==> config.mk <==
export PLATFORM = asap7
export DESIGN_NAME = prio_arbiter_n
export DESIGN_NICKNAME = d
export VERILOG_FILES = /design/src/rtl/prio_arb_pkg.sv /design/src/rtl/prio_arb_pick.sv /design/src/rtl/prio_arbiter_n.sv
export SDC_FILE = /design/constraint.sdc
export NUM_CORES = 1
export LEC_CHECK = 0
export BUFFER_PORTS_ARGS = -buffer_cell BUFx2_ASAP7_75t_R
export CORE_MARGIN = 3
export CORE_UTILIZATION = 35
export CORNER = WC
export DETAILED_ROUTE_END_ITERATION = 10
export GPL_TIMING_DRIVEN = 0
export MAX_ROUTING_LAYER = M5
export SYNTH_ARGS = -nofsm -noshare
export SYNTH_HDL_FRONTEND = slang
export SYNTH_SLANG_ARGS = --single-unit
==> constraint.sdc <==
# times in ps, capacitances in fF
create_clock -name clk -period 775 [get_ports clk]
set_input_delay 38.75 -clock clk [delete_from_list [all_inputs] [get_ports clk]]
set_output_delay 38.75 -clock clk [all_outputs]
set_load 5 [all_outputs]
==> src/rtl/prio_arb_pkg.sv <==
// Shared definitions for the N-way priority arbiter: FSM state encoding,
// default sizing constants and a one-hot helper.
package prio_arb_pkg;

  localparam int DEF_N  = 4;
  localparam int DEF_PW = 2;
  localparam int MAX_N  = 16;
  localparam int MAX_IW = $clog2(MAX_N);

  typedef logic [0:0] state_t;
  localparam state_t IDLE = 1'b0;
  localparam state_t BUSY = 1'b1;

  // One-hot vector with bit idx set, sized for the largest supported N.
  function automatic logic [MAX_N-1:0] onehot(input logic [MAX_IW-1:0] idx);
    logic [MAX_N-1:0] v;
    v      = '0;
    v[idx] = 1'b1;
    return v;
  endfunction

endpackage

==> src/rtl/prio_arb_pick.sv <==
// Combinational winner selection: highest priority among requesters, ties
// resolved by scanning upward from rr_ptr with wrap-around.
module prio_arb_pick
  import prio_arb_pkg::*;
#(
  parameter  int N   = DEF_N,
  parameter  int PW  = DEF_PW,
  localparam int IDW = $clog2(N)
) (
  input  logic [N-1:0]    req,
  input  logic [N*PW-1:0] prio,
  input  logic [IDW-1:0]  rr_ptr,
  output logic            any,
  output logic [IDW-1:0]  win_id
);

  localparam int SW = IDW + 1;

  logic [PW-1:0]  p [N];
  logic [PW-1:0]  best;
  logic [SW-1:0]  sum;
  logic [IDW-1:0] idx;
  logic           found;

  for (genvar i = 0; i < N; i++) begin : g_unpack
    assign p[i] = prio[i*PW +: PW];
  end

  // Find the top priority, then the first requester holding it from rr_ptr on.
  always_comb begin
    // NOTE: every variable gets a value before any conditional update so no latch is inferred.
    any    = |req;
    best   = '0;
    found  = 1'b0;
    win_id = '0;
    sum    = '0;
    idx    = '0;
    for (int i = 0; i < N; i++) begin
      if (req[i] && (p[i] > best)) best = p[i];
    end
    for (int k = 0; k < N; k++) begin
      sum = {1'b0, rr_ptr} + SW'(k);
      idx = (sum >= SW'(N)) ? IDW'(sum - SW'(N)) : IDW'(sum);
      if (!found && req[idx] && (p[idx] == best)) begin
        win_id = idx;
        found  = 1'b1;
      end
    end
  end

endmodule

==> src/rtl/prio_arbiter_n.sv <==
// N-requester priority arbiter with round-robin tie breaking and a grant
// held until the owner drops its request. Optional preemption by a strictly
// higher-priority requester is enabled with `define PRIO_ARB_PREEMPT_EN.
module prio_arbiter_n
  import prio_arb_pkg::*;
#(
  parameter  int N   = DEF_N,
  parameter  int PW  = DEF_PW,
  localparam int IDW = $clog2(N)
) (
  input  logic            clk,
  input  logic            rst,
  input  logic [N-1:0]    req,
  input  logic [N*PW-1:0] prio,
  output logic [N-1:0]    gnt,
  output logic            gnt_valid,
  output logic [IDW-1:0]  gnt_id
);

  state_t         state;
  logic [IDW-1:0] rr_ptr;
  logic [IDW-1:0] next_ptr;
  logic [IDW-1:0] pick_ptr;
  logic [IDW-1:0] win_id;
  logic [N-1:0]   win_oh;
  logic           any;
  logic           own_drop;
  logic           preempt;

  // The owner letting go advances the pointer, and the replacement winner is
  // chosen against that advanced pointer in the same cycle.
  assign own_drop = (state == BUSY) && !req[gnt_id];
  assign next_ptr = (gnt_id == IDW'(N-1)) ? '0 : gnt_id + IDW'(1);
  assign pick_ptr = own_drop ? next_ptr : rr_ptr;
  assign win_oh   = N'(onehot(MAX_IW'(win_id)));

  prio_arb_pick #(.N(N), .PW(PW)) u_pick (
    .req    (req),
    .prio   (prio),
    .rr_ptr (pick_ptr),
    .any    (any),
    .win_id (win_id)
  );

`ifdef PRIO_ARB_PREEMPT_EN
  logic [PW-1:0] p [N];

  for (genvar i = 0; i < N; i++) begin : g_unpack
    assign p[i] = prio[i*PW +: PW];
  end

  // A held grant moves only to a strictly higher priority winner.
  assign preempt = (state == BUSY) && !own_drop && any && (p[win_id] > p[gnt_id]);
`else
  assign preempt = 1'b0;
`endif

  // FSM, grant registers and round-robin pointer.
  always_ff @(posedge clk) begin
    // NOTE: sequential state uses non-blocking assignments so all registers update from pre-edge values.
    if (rst) begin
      state     <= IDLE;
      gnt       <= '0;
      gnt_valid <= 1'b0;
      gnt_id    <= '0;
      rr_ptr    <= '0;
    end else begin
      if (own_drop) rr_ptr <= next_ptr;
      if ((state == IDLE) || own_drop || preempt) begin
        if (any) begin
          state     <= BUSY;
          gnt       <= win_oh;
          gnt_valid <= 1'b1;
          gnt_id    <= win_id;
        end else begin
          state     <= IDLE;
          gnt       <= '0;
          gnt_valid <= 1'b0;
          gnt_id    <= '0;
        end
      end
    end
  end

endmodule

==> results of run 1 <==
## routing by layer
metal	wire length (um)	up-vias
M7	0	-
M3	180	53
M2	134	743
M4	49	7
M1	-	579
M6	0	0
M5	12	0
## registers in the layout (all words and copies together) (netlist names)
name    count
gnt_id      2
rr_ptr      2
gnt         4
state       1
## power by group
group          leakage [uW]  internal (uW)  switching, uW
logic                 0.187           41.9           47.1
registers            0.0249           18.0           4.00
clock network       0.00377           4.06           3.86
total                 0.216           64.0           55.0
## per-stage QoR
| step | hold slack (ps) | total power, uW |
|---|---|---|
| floorplan | 66.8 | 99.8 |
| global placement | 71.3 | 111 |
| detailed placement | 71.5 | 112 |
| CTS | 5.16 | 120 |
| global route | 2.87 | 125 |
| finish | 6.59 | 119 |
## final timing paths
kind,slack (ps),cells after the start,endpoint
setup reg to reg,95,12,gnt_id[1]$_SDFFE_PP0P_
hold / removal,7,2,gnt_id[0]$_SDFFE_PP0P_
hold reg to reg,96,2,gnt[1]$_SDFFE_PP0P_
setup / recovery,95,12,gnt_id[1]$_SDFFE_PP0P_
## layout make-up
cell class | instances | area [um^2]
Inverter | 11 | 0.554
Buffer | 6 | 0.598
Multi-Input combinational cell | 120 | 13.6
Clock buffer | 4 | 0.292
Tap cell | 50 | 1.46
Sequential cell | 9 | 2.62
Fill cell | 252 | 26.6
Timing Repair Buffer | 18 | 1.31
## cells in the final DEF (no fill, tap or decap), types with 3 or more instances in the layout
cell	instances
OR3x1	6
DFFHQNx1	9
AO211x2	5
OR2x2	5
AND2x2	19
AOI211x1	7
AO21x1	15
BUFx2	25
OA21x2	8
NOR2x1	7
INVx1	9
OA211x2	7
AOI21x1	7
AND3x1	3
NAND2x1	10
## cells by family (layout without fill, tap and decap cells)
family | after synthesis | count (layout)
compound gates | 62 | 62
buf+inv | 17 | 39
simple gates | 56 | 56
xor+xnor | 2 | 2
flops | 9 | 9
==> flow_summary.toml, run 1 <==
[worst_setup_path]
cp.buffers_inverters = 2
required_ps = 834
path_class = "register to register"
crit_slowest_cell = "DFFHQNx1"
cpLargestDelayFamily = "compound AO/OA/AOI/OAI gates"
cp_max_fo = 10
critPathLaunch = "gnt_id[1]$_SDFFE_PP0P_"
cp-start-kind = "register"
rr_startpoint = "gnt_id[1]$_SDFFE_PP0P_"
cpPeakStageDelay_ps = 131
crit_path_end_kind = "register"
crit_chain = "AND2x4 -> AO211x2 -> AOI211x1 -> BUFx6f -> AND3x1 -> AO21x1 -> AO221x1 -> NAND2x1 -> AOI211x1 -> OR3x1 -> OA211x2 -> BUFx6f"
arrival_ps = 740

[final_layout]
antenna_cells = 0
design_area_um2 = 20.4
layoutNonFillerInstCount = 218
final_util = 0.434
fin_nets = 183
syn2layout_area_growth_pct = 17.7
drive_above_1_share = 0.476

[clocking]
clk_latency_ps = 57
cts_sinks = 9
cts_tree = "built"
cts_max_level = 1
cts-resized-gates = 0
cts_setup_buffers = 0
cts_root_buf = "BUFx2"
cts-hold-fix-buffers = 0
numCtsBuffers = 3
cts.path.max_buffers = 2
cts.clk_slew.worst_paths_ps = 30

[timing]
tns_ps = 0
finalMaxSlewViolations = 0
final.setup.worst_slack_ps = 94.6
rsz0062_at_grt = "no"
finalSetupViolCount = 0
fmax_mhz = 1470
fin_crit_sh = 0.878
fin_crit_ps = 680
finalHoldViolCount = 0
slew_headroom = 0.605
skew_ps = 4.20
worst_pin_slew_ps = 126

[logic_synthesis]
avgSynthCellArea_um2 = 0.119
ys.flop_type = "DFFHQNx1"
async_flop_share = 0
synth-seq-area-share = 0.151
ys_top_cells_by_count = "19 x AND2x2, 15 x AO21x1, 10 x NAND2x1"
synth_area_um2 = 17.3
syn_inst = 146
ys_types = 33
synth_comb_area_leader = "compound AO/OA/AOI/OAI gates"
synthAdderAreaFrac = 0
synth-simple-area-share = 0.297
syn_nets = 160
synth_area_leader_cell = "DFFHQNx1"
synth_most_common_cell = "AND2x2"
synth-seq-cells = 9
netlist_top_cells_area = "DFFHQNx1 15%, AND2x2 9.6%, AO21x1 7.6%, AOI211x1 7.1%, AO211x2 6.7%"
synth_xor_area_frac = 0.0185
yosys_warnings = 1
synth_compound_area_frac = 0.467
synth_top_area_frac = 0.151

[power_and_ir_drop]
ir_worst_vdd_uv = 933
cellPowerDensity_mw_per_mm2 = 5840
power.leakage_uw = 0.216

[global_routing]
first_global_vias = 1333
grt_use_total = 0.0345
grt_pass1_wl_um = 593
grt_overflow_total = 0
m4_usage = 0.0180
grt_max_degree = 11
busiest_layer = "M3"
m3_usage = 0.0525
m2_usage = 0.0496

[detailed_routing]
routed_wl_um = 377
viasPerCell = 6.34
routedWlPerCell_um = 1.73
drt_first_iter_violations = 30
ant_nets = 0
vias = 1382
drcViolationCount = 0
firstDrtPassIters = 3

[worst_hold_path]
hp-class = "input port to register"
holdCritStartpoint = "rst"

[placement]
pre_cts_slack_ps = 99.1
dpl-instance-area_um2 = 20.1
placedCellCount = 214
gp_congestion = 0.531
dpl.hpwl_um = 328
port-buffer-count = 18

[run_status]
outcome = "finished clean"

[floorplan]
start_util = 0.369
fp.dieArea_um2 = 170
die_w_um = 13.0
placementRows = 25
core_area_um2 = 47.0
ios = 21
fp.dieH_um = 13.0

[run]
drv_cap = 0
Note: power is estimated with default switching activity, not from simulation.
==> run 2, diff against run 1 <==
--- a/config.mk
+++ b/config.mk
@@ -6,6 +6,7 @@
 export NUM_CORES = 1
 export LEC_CHECK = 0
 export BUFFER_PORTS_ARGS = -buffer_cell BUFx2_ASAP7_75t_R
+export CORE_ASPECT_RATIO = 0.7
 export CORE_MARGIN = 3
 export CORE_UTILIZATION = 35
 export CORNER = WC
==> run 2 against run 1 <==
Compared with the run above: cell count down 4.6%; fmax up 0.92%; non-clock buffer count unchanged; clock power up 2%; first-iteration DRC count up 47%; design area down 1.4%; critical path type unchanged; critical path depth unchanged; wire length up 1.9%.
==> flow_summary.toml, run 2 (synthesis results as in run 1) <==
[run_status]
outcome = "finished clean"

[final_layout]
final_common_cell = "BUFx2"
fin_nets = 183
largest_register = "gnt"
top_regs = "gnt x4, gnt_id x2, rr_ptr x2"
num-fill-cells = 247
final_cell_mix = "25 x BUFx2, 19 x AND2x2, 15 x AO21x1"
drive_above_1_share = 0.476
syn2layout_area_growth_pct = 16.0
largest_register_ffs = 4
antenna_cells = 0

[clocking]
cts-resized-gates = 0
cts_root_buf = "BUFx2"
cts.clk_slew.worst_paths_ps = 29
cts-hold-fix-buffers = 0
cts_tree = "built"
cts.path.max_buffers = 2
clk_latency_ps = 58
numCtsBuffers = 3
cts_max_level = 1
cts_sinks = 9
cts_setup_buffers = 0

[detailed_routing]
dr_wl_m3_um = 165
routedWlPerCell_um = 1.85
ant_nets = 0
firstDrtPassIters = 2
dr_wl_m4_um = 45
viasPerCell = 6.75
drt_first_iter_violations = 44
routed_wl_um = 384
vias = 1403
drcViolationCount = 0
m2_length_um = 156

[worst_hold_path]
hp-class = "input port to register"

[floorplan]
fp.dieH_um = 11.9
core_area_um2 = 45.2
die_w_um = 14.4
placementRows = 20
start_util = 0.384
fp.dieArea_um2 = 171
ios = 21

[timing]
finalSetupViolCount = 0
rsz0062_at_grt = "no"
fin_crit_ps = 674
worst_pin_slew_ps = 124
finalMaxSlewViolations = 0
timing.hold.ws_ps = 5.11
slew_headroom = 0.612
finalHoldViolCount = 0
fmax_mhz = 1480
skew_ps = 3.33
fin_crit_sh = 0.870
tns_ps = 0

[placement]
dpl.hpwl_um = 333
gp_congestion = 0.583
port-buffer-count = 18

[power_and_ir_drop]
cellPowerDensity_mw_per_mm2 = 5950
power.leakage_uw = 0.216
ir_worst_vdd_uv = 1110

[global_routing]
m3_usage = 0.0468
m2_usage = 0.0593
m4_usage = 0.0141
grt_max_degree = 11
first_global_vias = 1330
grt_pass1_wl_um = 615
grt_use_total = 0.0350
grt_overflow_total = 0
busiest_layer = "M2"

[worst_setup_path]
path_class = "register to register"
cp_max_fo = 10
required_ps = 835
r2r_setup_slack_ps = 101
arrival_ps = 734
crit_path_end_kind = "register"
cp-start-kind = "register"

[run]
drv_cap = 0
-- run 2: cell counts in the layout (fill, tap and decap cells not counted) --
No cell type changed its count.
-- run 2: critical path, stage by stage (launching register included) --
cell and delay, ps:
DFFHQNx1 130, AND2x4 47, AO211x2 44, AOI211x1 51
BUFx6f 50, AND3x1 28, AO21x1 33, AO221x1 58
NAND2x1 29, AOI211x1 55, OR3x1 63, OA211x2 60
BUFx6f 27
-- run 2: final timing paths --
kind,from,end,cells after the start
setup / recovery,gnt_id[1]$_SDFFE_PP0P_,gnt_id[1]$_SDFFE_PP0P_,12
hold / removal,rst,gnt_id[0]$_SDFFE_PP0P_,2
setup reg to reg,gnt_id[1]$_SDFFE_PP0P_,gnt_id[1]$_SDFFE_PP0P_,12
hold reg to reg,gnt[1]$_SDFFE_PP0P_,gnt[1]$_SDFFE_PP0P_,2
-- run 2: through the flow --
stage / std cells / power [uW] / util / setup WS, ps / area [um^2]
after global routing: 208 / 125 / 0.445 / 74.3 / 20.1
final: 208 / 120 / 0.445 / 101 / 20.1
after CTS: 208 / 120 / 0.445 / 97.5 / 20.1
after floorplan: 146 / 99.8 / - / 134 / 17.3
after global placement: 204 / 111 / 0.438 / 105 / 19.8
after detailed placement: 204 / 112 / 0.438 / 99.8 / 19.8
-- run 2: per-layer routing --
metal | share of wire | up-vias
M1 | - | 579
M2 | 0.41 | 750
M3 | 0.43 | 63
M4 | 0.12 | 11
M5 | 0.044 | 0
M6 | 0 | 0
M7 | 0 | -
-- run 2: cell type report --
cell class / instances / area [um^2] / share of cell area
tap: 40 / 1.17 / 0.0580
buffer: 6 / 0.598 / 0.0297
multi-input combinational: 120 / 13.6 / 0.674
timing repair buffer: 18 / 1.31 / 0.0653
inverter: 11 / 0.554 / 0.0276
sequential: 9 / 2.62 / 0.131
clock buffer: 4 / 0.292 / 0.0145
-- run 2: power by group --
part,internal (uW),switching (uW),leakage [uW]
combinational,41.9,47.3,0.187
sequential,18.0,4.07,0.0249
clock,4.06,3.98,0.00377
==> run 3, diff against run 2 <==
--- a/config.mk
+++ b/config.mk
@@ -5,14 +5,16 @@
 export SDC_FILE = /design/constraint.sdc
 export NUM_CORES = 1
 export LEC_CHECK = 0
-export BUFFER_PORTS_ARGS = -buffer_cell BUFx2_ASAP7_75t_R
+export ABC_AREA = 1
+export BUFFER_PORTS_ARGS = -buffer_cell BUFx3_ASAP7_75t_R
 export CORE_ASPECT_RATIO = 0.7
 export CORE_MARGIN = 3
-export CORE_UTILIZATION = 35
+export CORE_UTILIZATION = 61
 export CORNER = WC
 export DETAILED_ROUTE_END_ITERATION = 10
 export GPL_TIMING_DRIVEN = 0
 export MAX_ROUTING_LAYER = M5
+export PLACE_DENSITY = 0.83
 export SYNTH_ARGS = -nofsm -noshare
 export SYNTH_HDL_FRONTEND = slang
 export SYNTH_SLANG_ARGS = --single-unit
==> run 3 against run 2 <==
Compared with the run above: combinational power up 76%; global-route usage up 2.3 points; core utilization up 30 points; sequential power down 18%; clock skew up 0.15 ps; critical path depth up 7; area after synthesis up 70%; worst setup slack worse by 71 ps; total power up 53%.
==> flow_summary.toml, run 3 <==
[power_and_ir_drop]
share_seq_of_total_power = 0.100
power.leakage_uw = 0.349
cell_internal_pwr_uw = 73.4
cellPowerDensity_mw_per_mm2 = 5550
p_comb_frac = 0.858
p_sw_uw = 109
ir_worst_vdd_uv = 1610
clock_power_share = 0.043
p_sw_frac = 0.597

[clocking]
numCtsBuffers = 3
clk_latency_ps = 58
cts_sinks = 9
cts.clk_slew.worst_paths_ps = 28
cts_root_buf = "BUFx2"
cts-hold-fix-buffers = 0
cts_max_level = 1
cts_tree = "built"
cts.path.max_buffers = 2

[floorplan]
core_area_um2 = 44.6
fp.dieArea_um2 = 169
fp.dieH_um = 11.8
placementRows = 20
start_util = 0.662
die_w_um = 14.3
ios = 21

[timing]
fmax_mhz = 1340
skew_ps = 3.48
fin_crit_sh = 0.962
slew_headroom = 0.539
finalSetupViolCount = 0
timing.hold.ws_ps = 15.1
fin_crit_ps = 745
finalMaxSlewViolations = 0
finalHoldViolCount = 0
tns_ps = 0
rsz0062_at_grt = "no"
worst_pin_slew_ps = 148

[final_layout]
syn2layout_area_growth_pct = 11.8
largest_register = "gnt"
drive_above_1_share = 0.220
top_regs = "gnt x4, gnt_id x2, rr_ptr x2"
final_common_cell = "AOI21x1"
antenna_cells = 0
fin_nets = 311
num-fill-cells = 260
largest_register_ffs = 4
final_cell_mix = "63 x AOI21x1, 43 x OAI21x1, 33 x INVx1, 33 x NOR2x1, 27 x NAND2x1"

[placement]
gp_congestion = 0.639
port-buffer-count = 18
dpl.hpwl_um = 537

[logic_synthesis]
synth_top_area_frac = 0.249
syn_inst = 270
yosys_warnings = 1
ys_types = 26
synth_area_um2 = 29.5
async_flop_share = 0
netlist_top_cells_area = "AOI21x1 25%, OAI21x1 17%, NOR2x1 9.8%, DFFHQNx1 8.9%, NAND2x1 8.0%"
synth_most_common_cell = "AOI21x1"
avgSynthCellArea_um2 = 0.109
synth-seq-area-share = 0.0889
synth-seq-cells = 9
ys_top_cells_by_count = "63 x AOI21x1, 43 x OAI21x1, 33 x INVx1, 33 x NOR2x1, 27 x NAND2x1"
syn_nets = 284
synth_area_leader_cell = "AOI21x1"
ys.flop_type = "DFFHQNx1"

[worst_setup_path]
arrival_ps = 782
cp_max_fo = 10
path_class = "register to register"
required_ps = 812
cp-start-kind = "register"
crit_path_end_kind = "register"

[global_routing]
grt_max_degree = 11
first_global_vias = 2179
grt_overflow_total = 0
grt_use_total = 0.0577
grt_pass1_wl_um = 1010

[detailed_routing]
firstDrtPassIters = 3
m2_length_um = 252
maxUsedRoutingLayer = "M5"
vias = 2394
drcViolationCount = 0
ant_nets = 0
dr_wl_m4_um = 80
routed_wl_um = 617
routedWlPerCell_um = 1.84
dr_wl_m3_um = 260
viasPerCell = 7.13
drt_first_iter_violations = 55

[run_status]
outcome = "finished clean"

[worst_hold_path]
hp-class = "input port to register"

[run]
drv_cap = 0
run 3: cell types whose count changed in the layout (fill, tap and decap cells not counted), moves of 15 or more:
cell     change
AOI21x1     +56
OAI21x1     +41
NOR2x1      +26
INVx1       +24
BUFx3       +19
NAND2x1     +17
AND2x2      -15
run 3: repair_timing:
action | CTS | global route
setup buffers | 0 | 4
hold endpoints to repair | 0 | 0
gates resized for setup | 0 | 2
endpoints found under the setup margin | 0 | 2
run 3: metrics by stage:
step	cells	instance area, um^2	setup slack [ps]	total power, uW	util
global route	336	33.0	0.137	191	0.740
floorplan	270	29.5	67.0	154	-
CTS	332	32.6	31.8	180	0.730
detailed placement	328	32.3	31.9	173	0.723
global placement	328	32.3	36.0	171	0.723
finish	336	33.0	29.7	183	0.740
run 3: cells by family (layout without fill, tap and decap cells):
kind of cell | Yosys count | count (layout) | share of synthesized area
AO/OA/AOI/OAI | 120 | 120 | 0.476
AND/OR/NAND/NOR | 91 | 91 | 0.329
buffers and inverters | 48 | 74 | 0.0953
flip-flops | 9 | 9 | 0.0889
XOR/XNOR | 2 | 2 | 0.0109
run 3: worst paths after layout:
path	endpoint	startpoint	slack, ps	depth (start not counted)
worst max-delay path	gnt[1]$_SDFFE_PP0P_	gnt_id[0]$_SDFFE_PP0P_	30	19
worst min-delay path	gnt[3]$_SDFFE_PP0P_	rst	15	2
worst max register to register	gnt[1]$_SDFFE_PP0P_	gnt_id[0]$_SDFFE_PP0P_	30	19
worst min register to register	gnt[2]$_SDFFE_PP0P_	gnt[2]$_SDFFE_PP0P_	104	3
run 3: power groups by stage:
| stage | sequential [uW] | combinational, uW | clock, uW |
|---|---|---|---|
| floorplan | 18.5 | 136 | 0 |
| global placement | 18.6 | 153 | 0 |
| detailed placement | 18.7 | 154 | 0 |
| CTS | 18.3 | 154 | 7.80 |
| global route | 18.4 | 165 | 8.30 |
| finish | 18.2 | 157 | 7.87 |
run 3: final cells by class:
type / instances / area, um^2 / area share
Sequential cell: 9 / 2.62 / 0.0795
Inverter: 37 / 1.76 / 0.0534
Buffer: 11 / 1.08 / 0.0327
Timing Repair Buffer: 22 / 1.87 / 0.0565
Clock buffer: 4 / 0.292 / 0.00883
Multi-Input combinational cell: 213 / 24.2 / 0.734
Tap cell: 40 / 1.17 / 0.0353
run 3: metal layers:
metal | track usage | up-vias
M7 | - | -
M6 | - | 0
M5 | 0.0138 | 0
M4 | 0.0171 | 14
M3 | 0.0744 | 150
M2 | 0.110 | 1274
M1 | - | 956
run 3: worst max-delay path, cell delays in order, from the launching register on:
cell and delay (ps):
DFFHQNx1 82, BUFx6f 43, INVx8 20, NOR2x2 19
NOR2x1 26, NOR2x2 43, NAND3x2 56, BUFx2 79
AOI21x1 29, NOR2x1 26, OAI21x1 27, AOI21x1 24
NOR2x1 44, NAND2x2 34, INVx1 26, OAI21x1 32
OAI21x1 37, NOR2x2 30, NAND2x1 21, AOI21x1 19
